==> src/rtl/button_counter_param.sv <==
// button_counter_param: up/down counter driven by two asynchronous push buttons.
// Each button is synchronized, debounced and edge-detected. Every accepted press
// steps the count by STEP, which either saturates or wraps at 0 / MAX_VAL.
// All outputs are registered.
module button_counter_param #(
  parameter int WIDTH    = 16,
  parameter int MAX_VAL  = (2 ** WIDTH) - 1,
  parameter int STEP     = 1,
  parameter int DEBOUNCE = 2,
  parameter int WRAP     = 0
) (
  input  logic             clk,
  input  logic             reset,
  input  logic             u,
  input  logic             d,
  output logic [WIDTH-1:0] c_out,
  output logic             at_min,
  output logic             at_max,
  output logic             up_pulse,
  output logic             dn_pulse,
  output logic             lim_hit
);

  // The debounce counter only has to reach DEBOUNCE-1; the level flips on the
  // edge that would have made it DEBOUNCE.
  localparam int             CW        = (DEBOUNCE < 2) ? 1 : $clog2(DEBOUNCE);
  localparam logic [CW-1:0]  DB_LAST   = CW'(DEBOUNCE - 1);
  localparam logic [CW-1:0]  DB_ONE    = CW'(1);
  localparam logic [CW-1:0]  DB_ZERO   = CW'(0);

  // Count arithmetic is carried in WIDTH+1 bits, so MAX_VAL+1 and c_out+STEP
  // are represented exactly before they are compared against the limits.
  localparam logic [WIDTH:0] MAX_X     = (WIDTH + 1)'(MAX_VAL);
  localparam logic [WIDTH:0] STEP_X    = (WIDTH + 1)'(STEP);
  localparam logic [WIDTH:0] MODULUS_X = MAX_X + (WIDTH + 1)'(1);
  localparam logic [WIDTH:0] ZERO_X    = (WIDTH + 1)'(0);
  localparam logic           WRAP_EN   = (WRAP != 0);

  // Bit 0 carries the up button and bit 1 carries the down button.
  logic [1:0]         sync1_q;
  logic [1:0]         sync2_q;
  logic [1:0]         level_q;
  logic [1:0]         level_d;
  logic [1:0]         press_q;
  logic [1:0]         press_d;
  logic [1:0][CW-1:0] db_cnt_q;
  logic [1:0][CW-1:0] db_cnt_d;

  logic [WIDTH-1:0]   c_out_q;
  logic               at_min_q;
  logic               at_max_q;
  logic               up_pulse_q;
  logic               dn_pulse_q;
  logic               lim_hit_q;

  logic [WIDTH:0]     cnt_x;
  logic [WIDTH:0]     up_sum;
  logic [WIDTH:0]     up_wrap;
  logic [WIDTH:0]     dn_sub;
  logic [WIDTH:0]     dn_wrap;
  logic [WIDTH:0]     nxt_x;
  logic               up_pulse_d;
  logic               dn_pulse_d;
  logic               lim_hit_d;

  // Debounce: the level follows the synchronized input only after DEBOUNCE
  // consecutive mismatching edges. Any agreeing edge restarts the count.
  always_comb begin
    level_d  = level_q;
    db_cnt_d = db_cnt_q;
    press_d  = 2'b00;
    for (int i = 0; i < 2; i++) begin
      if (sync2_q[i] != level_q[i]) begin
        if (db_cnt_q[i] == DB_LAST) begin
          level_d[i]  = sync2_q[i];
          db_cnt_d[i] = DB_ZERO;
          press_d[i]  = sync2_q[i];
        end else begin
          db_cnt_d[i] = db_cnt_q[i] + DB_ONE;
        end
      end else begin
        db_cnt_d[i] = DB_ZERO;
      end
    end
  end

  // Two-flop synchronizers, debounce state and registered press strobes.
  always_ff @(posedge clk) begin
    if (reset) begin
      sync1_q  <= 2'b00;
      sync2_q  <= 2'b00;
      level_q  <= 2'b00;
      db_cnt_q <= '{DB_ZERO, DB_ZERO};
      press_q  <= 2'b00;
    end else begin
      sync1_q  <= {d, u};
      sync2_q  <= sync1_q;
      level_q  <= level_d;
      db_cnt_q <= db_cnt_d;
      press_q  <= press_d;
    end
  end

  // Next count value. Simultaneous up and down presses cancel each other.
  always_comb begin
    cnt_x      = {1'b0, c_out_q};
    up_sum     = cnt_x + STEP_X;
    up_wrap    = up_sum - MODULUS_X;
    dn_sub     = cnt_x - STEP_X;
    dn_wrap    = cnt_x + MODULUS_X - STEP_X;
    nxt_x      = cnt_x;
    up_pulse_d = 1'b0;
    dn_pulse_d = 1'b0;
    lim_hit_d  = 1'b0;
    case (press_q)
      2'b01: begin
        up_pulse_d = 1'b1;
        if (up_sum <= MAX_X) begin
          nxt_x = up_sum;
        end else begin
          lim_hit_d = 1'b1;
          if (WRAP_EN) begin
            nxt_x = up_wrap;
          end else begin
            nxt_x = MAX_X;
          end
        end
      end
      2'b10: begin
        dn_pulse_d = 1'b1;
        if (cnt_x >= STEP_X) begin
          nxt_x = dn_sub;
        end else begin
          lim_hit_d = 1'b1;
          if (WRAP_EN) begin
            nxt_x = dn_wrap;
          end else begin
            nxt_x = ZERO_X;
          end
        end
      end
      default: begin
        nxt_x = cnt_x;
      end
    endcase
  end

  // Count, limit flags and one-cycle pulses, all updated together.
  always_ff @(posedge clk) begin
    if (reset) begin
      c_out_q    <= {WIDTH{1'b0}};
      at_min_q   <= 1'b1;
      at_max_q   <= 1'b0;
      up_pulse_q <= 1'b0;
      dn_pulse_q <= 1'b0;
      lim_hit_q  <= 1'b0;
    end else begin
      c_out_q    <= nxt_x[WIDTH-1:0];
      at_min_q   <= (nxt_x == ZERO_X);
      at_max_q   <= (nxt_x == MAX_X);
      up_pulse_q <= up_pulse_d;
      dn_pulse_q <= dn_pulse_d;
      lim_hit_q  <= lim_hit_d;
    end
  end

  assign c_out    = c_out_q;
  assign at_min   = at_min_q;
  assign at_max   = at_max_q;
  assign up_pulse = up_pulse_q;
  assign dn_pulse = dn_pulse_q;
  assign lim_hit  = lim_hit_q;

endmodule

==> config.mk <==
export PLATFORM = ihp-sg13g2
export DESIGN_NAME = button_counter_param
export DESIGN_NICKNAME = d
export VERILOG_FILES = /design/src/rtl/button_counter_param.sv
export SDC_FILE = /design/constraint.sdc
export NUM_CORES = 1
export LEC_CHECK = 0
export ABC_AREA = 1
export BUFFER_PORTS_ARGS = -buffer_cell sg13g2_buf_1
export CAP_MARGIN = 20
export CORE_AREA = 24 24 149 152
export DETAILED_ROUTE_END_ITERATION = 8
export DIE_AREA = 0 0 173 176
export HOLD_SLACK_MARGIN = 0.06
export PLACE_DENSITY = 0.39
export SYNTH_ARGS = -nofsm -noshare
export SYNTH_HDL_FRONTEND = slang
export SYNTH_SLANG_ARGS = --single-unit
export TNS_END_PERCENT = 100
==> constraint.sdc <==
create_clock -name clk -period 1.8 [get_ports clk]
set_input_delay 0.18 -clock clk [delete_from_list [all_inputs] [get_ports clk]]
set_output_delay 0.18 -clock clk [all_outputs]
set_load 0.005 [all_outputs]
==> metrics <==
WL per Instance 21.4 um; Ports 25; CP max FO 6; relative slew slack 87.7%; Final HPWL DP 7390 um; Yosys top cell by area dfrbpq_1; max-slew violation count 0; first-pass GRT wire length 14,600 um; Slew @ Worst Pin 0.309 ns; max cap viols 0; Hold Fails Final Rpt 0; final setup vio count 0; Flop pwr share 70.8%; Crit. End Element flip-flop; vias in the first global route 2,334; Cell variety after synth 28; DRT iter0 DRCs 80; min cycle time layout 1.74 ns; status finished clean; area of the mapped netlist 0.00365 mm2; Die X 173 um; number of tapcells 0; core area 0.0156 mm2; Tcrit/Tclk final 96.9%; total wire length 9420 um; crit path DAT 1.85 ns; power share of the clock group 27.2%; syn_area_per_cell 12.5 um2; # DRC 0; Port Buffer Count 24; Die Y-Extent 176 um; FP Rows 33; CP Class reg2reg; Warnings, synthesis 1; startpoint types flip-flop; Worst-Skew Late Latency 0.22 ns; pins over their fanout limit 0; fraction of layout cells with a size suffix above 1 20.4%; DR vias 2,209; CP required 1.91 ns; Seq/Total Area, Yosys 41.6%; Reg clk slew, reported paths 0.04 ns; Via-to-Cell Ratio 5.01; fmax 0.573 GHz; sw frac 14.8%; top cells by count, synth nand2_1 (68), nor2_1 (50), inv_1 (32); largest net degree at the start of global routing 9; Antenna Nets Post-Route 0; Int Pwr 1.13 mW; total CTS buffers 9; Most used DFF post-synth dfrbpq_1; hold crit path type in2reg; Post-Layout Cell Count 441; synth top area cells dfrbpq_1 (42%), nand2_1 (14%), nor2_1 (9.9%), a21oi_1 (6.0%), inv_1 (4.8%); Gate power share 2.0%; flops & latches, synth 31; Placed Cells 408; grt ovf 0; Synth top area share 41.6%; Power Density 260 mW/mm2; TritonCTS Sinks 31; drt first pass iters 4; RSZ-0062 raised after global routing yes; die area 0.0304 mm2; # H-tree levels 3; most common cell in the netlist nand2_1; routability cong. 0.458; Layout Skew 0.00786 ns; hold_ws 0.104 ns; Initial Utilization 23.5%; Max clock buf depth 2; GRT Overall Usage 4.27%; Mapped Cells 293; Antenna diodes 0; Pleak 662 nW; maximum vdd ir drop 6.14 mV; fin nets 446; CTS tree done; initial antenna violation count 0; Area growth, synth to finish 39.0%; Net Switching 0.195 mW; clock root cell buf_4
-- cell families after synthesis --
group,synth area share [%]
buf+inv,7.05
xor+xnor,1.99
simple gates,37.6
other cells,0.199
flops,41.6
compound gates,11.6
-- metal layers --
metal	share of wire, %	routed length, um	GRT usage, %	vias up
Metal5	0.074	7	0	-
Metal4	0.67	63	0	2
Metal3	44	4130	6.95	14
Metal2	55	5230	10.5	966
Metal1	-	-	-	1227
-- path summary, 6_finish.rpt --
kind,startpoint,end,slack (ns),cells after the start
max,c_out[1],at_max,0.06,16
min,d,sync1_q[1],0.10,2
max reg2reg,c_out[1],at_max,0.06,16
min reg2reg,sync1_q[1],sync2_q[1],0.26,1
-- power by group through the flow --
stage / Sequential [mW] / Clock, mW / Combinational (mW)
after floorplan: 0.946 / 0 / 0.0180
after global placement: 0.946 / 0 / 0.0249
after detailed placement: 0.946 / 0 / 0.0249
after CTS: 0.935 / 0.379 / 0.0250
after global routing: 0.935 / 0.408 / 0.0305
final: 0.936 / 0.360 / 0.0260
-- per-stage QoR --
stage | worst slack, ns | utilization (%) | setup TNS, ns | total power, mW | cell area [um2]
finish | 0.0555 | 32.6 | 0 | 1.32 | 5080
global route | -0.0876 | 32.6 | -0.116 | 1.37 | 5080
CTS | -0.00310 | 30.6 | -0.00310 | 1.34 | 4760
detailed placement | -0.0290 | 28.9 | -0.0290 | 0.971 | 4500
global placement | -0.0556 | 28.9 | -0.0556 | 0.971 | 4500
floorplan | 0.157 | - | 0 | 0.964 | 3870
-- sequential cells by signal (all words and copies together) (netlist names) --
| name | cells |
|---|---|
| level_q | 2 |
| up_pulse | 1 |
| sync1_q | 2 |
| lim_hit | 1 |
| db_cnt_q | 2 |
| at_max | 1 |
| press_q | 2 |
| c_out | 16 |
| dn_pulse | 1 |
| sync2_q | 2 |
| at_min | 1 |
-- critical path, cell delays in order, from the launching register on --
cell	delay, ns
dfrbpq_2	0.21
buf_8	0.08
nand2_2	0.06
nor3_2	0.09
nand4_1	0.16
nor3_2	0.14
nand4_1	0.11
buf_2	0.11
nor3_2	0.08
nand3_1	0.09
buf_4	0.12
buf_8	0.08
o21ai_1	0.04
nand2_1	0.08
nor2_2	0.08
nand2_2	0.05
nor2_2	0.05
-- repair_timing --
action                     4_1_cts  5_1_grt
resized for setup                8       60
setup endpoints to repair        2       13
hold buffers                     0        0
setup buffers                   12       16
pin swaps                        7       20
-- placed cells by master (no fill, tap or decap) --
cell,n
a21o_1,1
a21oi_1,22
a21oi_2,3
a221oi_1,2
a22oi_1,3
and2_1,3
buf_1,101
buf_2,9
buf_4,10
buf_8,4
dfrbpq_1,26
dfrbpq_2,5
inv_1,31
inv_2,5
nand2_1,45
nand2_2,24
nand2b_1,4
nand2b_2,1
nand3_1,18
nand3b_1,2
nand4_1,3
nor2_1,32
nor2_2,19
nor2b_1,7
nor2b_2,4
nor3_1,2
nor3_2,6
o21ai_1,13
tiehi,31
xnor2_1,4
xor2_1,1
-- area by class of cell --
cell class                 count  area, um2
fill                        1120      10500
clock buffer                   9        131
clock inverter                 1       5.44
sequential                    31       1530
timing repair buffer         115        924
inverter                      35        200
tie                           31        225
multi-input combinational    219       2060
Power figures use the tool's default switching activity.
